File: config.mk
export PLATFORM = asap7
export DESIGN_NAME = rob_ctrl
export DESIGN_NICKNAME = d
export VERILOG_FILES = /design/src/rtl/rob_ctrl.sv
export SDC_FILE = /design/constraint.sdc
export NUM_CORES = 1
export LEC_CHECK = 0
export BUFFER_PORTS_ARGS = -buffer_cell BUFx2_ASAP7_75t_R
export CAP_MARGIN = 10
export CORE_MARGIN = 1
export CORE_UTILIZATION = 50
export CORNER = TC
export CTS_CLUSTER_SIZE = 16
export DETAILED_ROUTE_END_ITERATION = 10
export GPL_ROUTABILITY_DRIVEN = 0
export PLACE_DENSITY = 0.85
export SYNTH_ARGS = -nofsm -noshare
export SYNTH_HDL_FRONTEND = slang
export SYNTH_SLANG_ARGS = --single-unit
File: constraint.sdc
# times in ps, capacitances in fF
create_clock -name clk -period 440 [get_ports clk]
set_input_delay 88 -clock clk [delete_from_list [all_inputs] [get_ports clk]]
set_output_delay 88 -clock clk [all_outputs]
set_load 1 [all_outputs]
File: src/rtl/rob_ctrl.sv
// Reorder-buffer allocation/occupancy tracking and two-pipe writeback arbiter
// with a registered single-port writeback stage toward the ROB.
module rob_ctrl #(
  parameter int ROB_POSITIONS = 16,
  parameter int ROB_IDX_BITS  = 4,
  parameter int ARCH_BITS     = 32,
  parameter int PL_BITS       = 3*ARCH_BITS+7
) (
  input  logic                    clk,
  input  logic                    rst,
  input  logic                    clear,
  input  logic                    allocReq,
  output logic                    allocGrant,
  output logic [ROB_IDX_BITS-1:0] allocIdx,
  output logic                    full,
  output logic                    empty,
  input  logic                    retire,
  input  logic                    aValid,
  input  logic [ROB_IDX_BITS-1:0] aRobIdx,
  input  logic [PL_BITS-1:0]      aPayload,
  output logic                    aReady,
  input  logic                    bValid,
  input  logic [ROB_IDX_BITS-1:0] bRobIdx,
  input  logic [PL_BITS-1:0]      bPayload,
  output logic                    bReady,
  output logic                    wbValid,
  output logic [ROB_IDX_BITS-1:0] wbRobIdx,
  output logic [PL_BITS-1:0]      wbPayload
);

  localparam logic [ROB_IDX_BITS:0] FULL_CNT = (ROB_IDX_BITS+1)'(ROB_POSITIONS);

  logic [ROB_IDX_BITS-1:0] tail_q, tail_d;
  logic [ROB_IDX_BITS:0]   count_q, count_d;
  logic                    prio_q, prio_d;
  logic                    wb_valid_q, wb_valid_d;
  logic [ROB_IDX_BITS-1:0] wb_idx_q, wb_idx_d;
  logic [PL_BITS-1:0]      wb_pl_q, wb_pl_d;

  logic full_w, empty_w, grant_w, a_win, b_win, retire_ok;

  assign full_w  = (count_q == FULL_CNT);
  assign empty_w = (count_q == '0);

  // rst gating keeps every handshake low while reset is asserted
  assign grant_w   = rst & allocReq & ~full_w & ~clear;
  assign a_win     = rst & ~clear & aValid & (~bValid | ~prio_q);
  assign b_win     = rst & ~clear & bValid & (~aValid |  prio_q);
  assign retire_ok = retire & ~empty_w;

  always_comb begin
    tail_d     = tail_q;
    count_d    = count_q;
    prio_d     = prio_q;
    wb_valid_d = a_win | b_win;
    wb_idx_d   = wb_idx_q;
    wb_pl_d    = wb_pl_q;

    if (clear) begin
      tail_d     = '0;
      count_d    = '0;
      prio_d     = 1'b0;
      wb_valid_d = 1'b0;
    end else begin
      if (grant_w)
        tail_d = tail_q + ROB_IDX_BITS'(1);
      if (grant_w && !retire_ok)
        count_d = count_q + (ROB_IDX_BITS+1)'(1);
      else if (!grant_w && retire_ok)
        count_d = count_q - (ROB_IDX_BITS+1)'(1);

      if (a_win) begin
        wb_idx_d = aRobIdx;
        wb_pl_d  = aPayload;
        prio_d   = 1'b1;
      end else if (b_win) begin
        wb_idx_d = bRobIdx;
        wb_pl_d  = bPayload;
        prio_d   = 1'b0;
      end
    end
  end

  always_ff @(posedge clk or negedge rst) begin
    if (!rst) begin
      tail_q     <= '0;
      count_q    <= '0;
      prio_q     <= 1'b0;
      wb_valid_q <= 1'b0;
      wb_idx_q   <= '0;
      wb_pl_q    <= '0;
    end else begin
      tail_q     <= tail_d;
      count_q    <= count_d;
      prio_q     <= prio_d;
      wb_valid_q <= wb_valid_d;
      wb_idx_q   <= wb_idx_d;
      wb_pl_q    <= wb_pl_d;
    end
  end

  assign allocGrant = grant_w;
  assign allocIdx   = tail_q;
  assign full       = full_w;
  assign empty      = empty_w;
  assign aReady     = a_win;
  assign bReady     = b_win;
  assign wbValid    = wb_valid_q;
  assign wbRobIdx   = wb_idx_q;
  assign wbPayload  = wb_pl_q;

endmodule
; Yosys cells after proc, flatten, opt, wreduce, memory -nomap -nowiden
; Cells that the tools add are included.
[totals]
regBits = 118
output_inout_bits = 117
[classes]
n_addsub = 3
n_eq_ne = 1
n_mux = 13
bitwise = 18
n_reduce_logical = 10
[op_table]
columns = cell, n
row1 = $mux 103, 2
row2 = $mux 4, 4
row3 = $mux 5, 3
row4 = $and 1x1->1, 9
row5 = $not 1->1, 6
row6 = $reduce_bool 3->1, 2
row7 = $add 5x1->5 const B, 1
row8 = $eq 5x5->1 const B, 1
row9 = $logic_not 5->1, 1
row10 = $sub 5x1->5 const B, 1
row11 = $add 4x1->4 const B, 1
row12 = $mux 1, 4
row13 = $reduce_bool 2->1, 2
row14 = $or 1x1->1, 3
row15 = $logic_and 1x1->1, 2
row16 = $logic_not 1->1, 2
row17 = $reduce_and 2->1, 1

; Longest topological paths before layout
; Gate-level depths: netlist (run 1).
[logic_depth]
word_depth = 9
depth_mapped = 12

; Least setup slack after synthesis (run 1)
; OpenSTA, ideal clock, no wires.
[synth_path]
path_kind = flip-flop to flip-flop
start = register count_q[1]
end = register count_q[3]
arrival_time_ps = 377.3
required_time_ps = 421.0
setup_slack_ps = 43.7
stages_incl_launch_ff = 12
path_buffers = 1
period_less_slack_ps = 396.3
cell_sequence = DFFASRHQNx1 AND4x2 NAND2x1 OA211x2 BUFx2 FAx1 FAx1 INVx1 OR3x1 AO21x1 AND4x1 AO21x1
[synth_via]
elab_chain_cells = 7
[synth_lines]
columns = element, line_no
row1 = start: declaration, 34  ; logic [ROB_IDX_BITS:0] count_q, count_d;
row2 = start signal: assignment, 94  ; count_q <= count_d;
row3 = branches (longest 7 deep; another with $sub 5x1->5), -
; Several ways; the timed one is not identified. The select of a mux whose other input is x is not followed.
; A chain may end at the register's enable or synchronous reset.

; Worst setup path in the final report (run 1)
[layout_path]
start = register count_q[3]
end = register count_q[3]
; Same word-level chain as after synthesis.

==> flow_summary.yaml, run 1 <==
status:
  status: "completed"
floorplanning:
  chipHeight_um: 16.0
  dieWidth_um: 16.0
  io_pins: 338
  initial_utilization_pct: 51.1
  die_area_um2: 256
  rows: 51
  core_area_um2: 192
placement:
  place_area_um2: 127
  place_inst: 1193
  dpl.hpwl_mm: 1.90
  io_buffers: 337
synth:
  synth_cells: 687
  yosysWarnings: 1
  synthTopCellsByArea: "DFFASRHQNx1 46%, AO221x1 16%, OA21x2 11%, AND2x2 10%, INVx1 5.7%"
  yosys.cell_types.count: 30
  ys_ff_latch: 118
  yosysSeqAreaShare_pct: 45.7
  yosysTopAreaCell: "DFFASRHQNx1"
  syn_area_um2: 97.9
  synth.avg_cell_area_um2: 0.143
  yosysTopAreaCellShare_pct: 45.7
worst_setup_path:
  cpPeakStageDelay_ps: 73
  worstSetupStartpointType: "register"
  crit_type: "register to register"
  slowest_stage: "DFFASRHQNx1"
  cp_max_fo: 5
  cp-end-kind: "register"
  cp_data_required_time_ps: 507
  worstPathArrival_ps: 464
  cpLargestDelayFamily: "simple AND/OR/NAND/NOR gates"
  cp_num_buf_inv: 1
  path_cells: "AND4x2 > NAND2x1 > OA211x2 > FAx1 > FAx1 > INVx1 > OR3x1 > AO21x1 > AND4x1 > AO21x1"
grt:
  grt_overflow: 0
  grt_pass1_wl_mm: 4.15
  track_usage_pct: 12.6
  grt_pass1_vias: 7738
  grt_max_degree: 121
timing:
  rsz0062_at_grt: "false"
  worst_pin_slew_ps: 216
  fin_crit_sh_pct: 90.3
  setup_violations: 0
  slew_headroom_pct: 32.4
  drv_slew: 0
  fin_crit_ps: 397
  finalHoldViolations: 0
  clock.fmax_mhz: 2520
  fin_tns_setup_ps: 0
  clock_skew_ps: 5.01
layout:
  area_delta_synth_final_pct: 34.4
  antenna-diode-count: 0
  instances_no_fill: 1225
  fillCellCount: 1019
  fin_nets: 1333
  final_core_util_pct: 68.6
  final_area_um2: 132
  layout-drive-gt1-share_pct: 54.9
clocking:
  clk_latency_ps: 83
  root_buffer: "BUFx4"
  clk_pin_slew_ps: 15
  postCtsHoldBufs: 0
  h-tree-depth: 4
  cts-buffers-inserted: 17
  cts_tree: "built"
  ctsResizeCount: 0
  clock_sinks: 118
  cts_setup_buffers: 0
  clk_path_buf_depth: 2
power_and_ir_drop:
  p_per_area_nw_per_um2: 9230
  power_mw: 1.21
  p_leak_nw: 88.0
  peakVddDrop_uv: 2920
drt:
  dr.pass1.iters: 5
  drt_first_iter_violations: 397
  wl_per_cell_um: 2.21
  viasPerCell: 6.95
  routed_wl_mm: 2.70
  ant_nets: 0
  dr_total_vias: 8517
  drc: 0
worst_hold_path:
  min_path_type: "input port to register"
flow_run:
  maxCapViolations: 0
-- worst paths after layout --
path	start	to	slack (ps)	depth (start not counted)
max	count_q[3]	count_q[3]	43	10
min	aPayload[94]	wbPayload[94]	27	2
max reg2reg	count_q[3]	count_q[3]	43	10
min reg2reg	allocIdx[2]	allocIdx[2]	75	2
max in group asynchronous	rst	wbPayload[15]	321	2
min in group asynchronous	rst	wbPayload[53]	52	2
-- logic make-up (layout without fill, tap and decap cells) --
group,count (synthesis),in the layout,share of synthesized area [%]
other,1,118,0.0447
DFF,118,118,45.7
AOI/OAI and AO/OA,230,230,28.8
and+or+nand+nor,144,144,13.5
xor gates and xnor gates,2,2,0.327
buffers and inverters,190,509,11.3
adders and majority gates,2,2,0.417
-- state kept, by name, summed over array words and instances (netlist names) --
name,flops
prio_q,1
allocIdx,4
wbPayload,103
count_q,5
wbValid,1
wbRobIdx,4
-- cell usage after synthesis (all sizes together) --
cell type,instances
AND5,1
NOR3,2
AND3,5
OR4,3
OA31,1
NOR2,2
OR3,4
NAND3,1
INV,129
OR5,1
OA21,110
DFFASRHQN,118
NAND2,8
AO32,1
FA,2
OA211,5
BUF,61
AND2,112
OAI21,1
XNOR2,2
AND4,3
TIEHI,1
OR2,2
AO221,105
AO21,7
-- layout make-up --
class,instances,area [µm²],share of cell area [%]
flip-flops and latches,118,44.7,34.0
multi-input cells,378,42.1,32.0
repair buffers,348,25.9,19.7
inverters,129,5.69,4.32
tie cells,118,5.16,3.92
clock buffers,22,4.20,3.19
well taps,102,2.97,2.26
clock inverters,10,0.831,0.632
-- per-layer routing --
layer | wire [µm] | vias up | GRT usage (%)
M1 | - | 3083 | -
M2 | 781 | 4188 | 28.2
M3 | 1130 | 1047 | 21.1
M4 | 575 | 197 | 7.76
M5 | 218 | 2 | 6.25
M6 | 0 | 0 | 0
M7 | 0 | - | 0
-- placed cells by master (no fill, tap or decap), drive strengths merged --
cell,n
AO21,7
OAI21,1
INV,139
NOR3,2
AO221,105
OR5,1
OR2,2
OA31,1
OR3,4
AND5,1
AND2,112
OA21,110
TIEHI,118
NAND3,1
NAND2,8
DFFASRHQN,118
AO32,1
OA211,5
BUF,370
OR4,3
FA,2
AND3,5
AND4,3
XNOR2,2
NOR2,2
-- worst register-to-register path, delay by kind of cell, from the launching register on --
kind	cells	stage delay (ps)
compound gates	3	86
fa+ha+maj	2	81
buf+inv	1	16
flops	1	73
simple gates	4	125
-- per-stage QoR --
step	worst slack [ps]	hold slack, ps
floorplan	43.7	66.8
global placement	53.3	74.9
detailed placement	44.5	74.5
CTS	47.1	25.9
global route	31.3	21.8
finish	42.6	27.5
-- power breakdown --
group	internal, mW	total, mW	switching (mW)
Sequential	0.371	0.397	0.0256
Clock	0.205	0.344	0.140
Combinational	0.279	0.474	0.195
Total	0.855	1.21	0.360
Note: power is estimated with default switching activity, not from simulation.
==> inputs of run 2 (changes only) <==
--- a/config.mk
+++ b/config.mk
@@ -7,13 +7,14 @@
 export LEC_CHECK = 0
 export BUFFER_PORTS_ARGS = -buffer_cell BUFx2_ASAP7_75t_R
 export CAP_MARGIN = 10
+export CORE_ASPECT_RATIO = 0.6
 export CORE_MARGIN = 1
 export CORE_UTILIZATION = 50
 export CORNER = TC
 export CTS_CLUSTER_SIZE = 16
 export DETAILED_ROUTE_END_ITERATION = 10
 export GPL_ROUTABILITY_DRIVEN = 0
-export PLACE_DENSITY = 0.85
+export PLACE_DENSITY = 0.81
 export SYNTH_ARGS = -nofsm -noshare
 export SYNTH_HDL_FRONTEND = slang
 export SYNTH_SLANG_ARGS = --single-unit
==> run 2 against run 1 <==
- the run now ends with slew limit unresolved
- die area up 0.72%
- maximum frequency down 2.3%
- sequential power about the same
- total power up 0.64%
- sequential share of layout area up 0.12 points
- combinational power up 1%
- wire length up 6.3%
- critical path depth down 4
- critical path type is now input port to register
- critical endpoint is now wbPayload[84]
- largest power group unchanged
==> flow_summary.yaml, run 2 (synthesized netlist as in run 1, its figures left out) <==
power_and_ir_drop:
  power_mw: 1.22
  p_leak_nw: 88.4
  p_per_area_nw_per_um2: 9320
  peakVddDrop_uv: 3120
worst_setup_path:
  cp_data_required_time_ps: 496
  cp-end-kind: "register"
  crit_type: "input port to register"
  worstPathArrival_ps: 462
  cp_max_fo: 108
  worstSetupStartpointType: "input port"
  ff2ff_path_depth: 10
clocking:
  clock_sinks: 118
  root_buffer: "BUFx4"
  clk_latency_ps: 83
  postCtsHoldBufs: 0
  clk_path_buf_depth: 2
  ctsResizeCount: 0
  cts_setup_buffers: 0
  h-tree-depth: 4
  cts_tree: "built"
  cts-buffers-inserted: 17
  clk_pin_slew_ps: 17
layout:
  area_delta_synth_final_pct: 33.9
  fin_nets: 1335
  largest_reg_flops: 103
  antenna-diode-count: 0
  fillCellCount: 1051
  final_common_cell: "BUFx2"
  mostFrequentLayoutCells: "338 x BUFx2, 127 x INVx1, 118 x DFFASRHQNx1, 118 x TIEHIx1, 112 x AND2x2"
  layout-drive-gt1-share_pct: 55.0
floorplanning:
  dieWidth_um: 20.1
  die_area_um2: 258
  initial_utilization_pct: 51.6
  rows: 39
  chipHeight_um: 12.8
  core_area_um2: 190
  io_pins: 338
drt:
  dr_total_vias: 8665
  ant_nets: 0
  drc: 0
  drt_first_iter_violations: 457
  routed_wl_mm: 2.87
  dr.pass1.iters: 6
  viasPerCell: 7.20
  wl_per_cell_um: 2.39
timing:
  fin_crit_sh_pct: 92.4
  rsz0062_at_grt: "false"
  fin_crit_ps: 407
  setup_violations: 0
  clock.fmax_mhz: 2460
  slew_headroom_pct: -20.2
  finalHoldViolations: 0
  worst_pin_slew_ps: 385
  drv_slew: 58
  clock_skew_ps: 6.47
  fin_tns_setup_ps: 0
grt:
  grt_pass1_wl_mm: 4.32
  grt_overflow: 0
  track_usage_pct: 13.2
  grt_pass1_vias: 7947
  grt_max_degree: 112
worst_hold_path:
  min_path_type: "input port to register"
  hold_path_depth: 2
flow_run:
  maxCapViolations: 0
placement:
  io_buffers: 337
  dpl.hpwl_mm: 2.05
status:
  status: "complete, but fails checks"
  violations: "slew limit"
==> run 2: report_power, final <==
group	internal [mW]	switching, mW
sequential	0.371	0.0245
clock	0.207	0.140
combinational	0.281	0.200
total	0.858	0.365
==> run 2: final cells by class <==
type                       instances  area [µm²]  area share, %
sequential                       118        44.7           34.1
tap                               78        2.27           1.73
multi-input combinational        378        42.1           32.1
clock inverter                     9       0.802          0.612
inverter                         129        5.69           4.34
timing repair buffer             350        26.1           19.9
clock buffer                      23        4.27           3.26
tie                              118        5.16           3.94
==> run 2: path summary, 6_finish.rpt <==
check / from / end / slack, ps
max: rst / wbPayload[84] / 33
min: aPayload[102] / wbPayload[102] / 26
max reg2reg: count_q[2] / count_q[3] / 42
min reg2reg: allocIdx[2] / allocIdx[2] / 75
max in group asynchronous: rst / wbPayload[90] / 329
min in group asynchronous: rst / wbPayload[56] / 36
==> run 2: metrics by stage <==
stage	hold slack (ps)	instances	cell area, µm²	util, %	worst slack, ps
global placement	74.1	1171	126	66.4	45.3
floorplan	66.8	804	103	-	43.7
finish	25.9	1203	131	69.0	33.4
detailed placement	75.7	1171	126	66.4	40.7
global route	23.2	1203	131	69.0	28.2
CTS	25.8	1203	131	69.0	46.0
==> run 2: worst max-delay path: stages <==
cell and delay (ps):
BUFx3 20, BUFx6f 44, OA211x2 69, NAND2x2 16, BUFx6f 30, OA21x2 62
==> run 2: layer usage <==
metal	part of all wire (%)	global-route usage, %	routed length, µm
M7	0	0	0
M6	0	0	0
M5	7.2	5.37	207
M4	23	8.29	662
M3	39	22.0	1130
M2	31	30.4	876
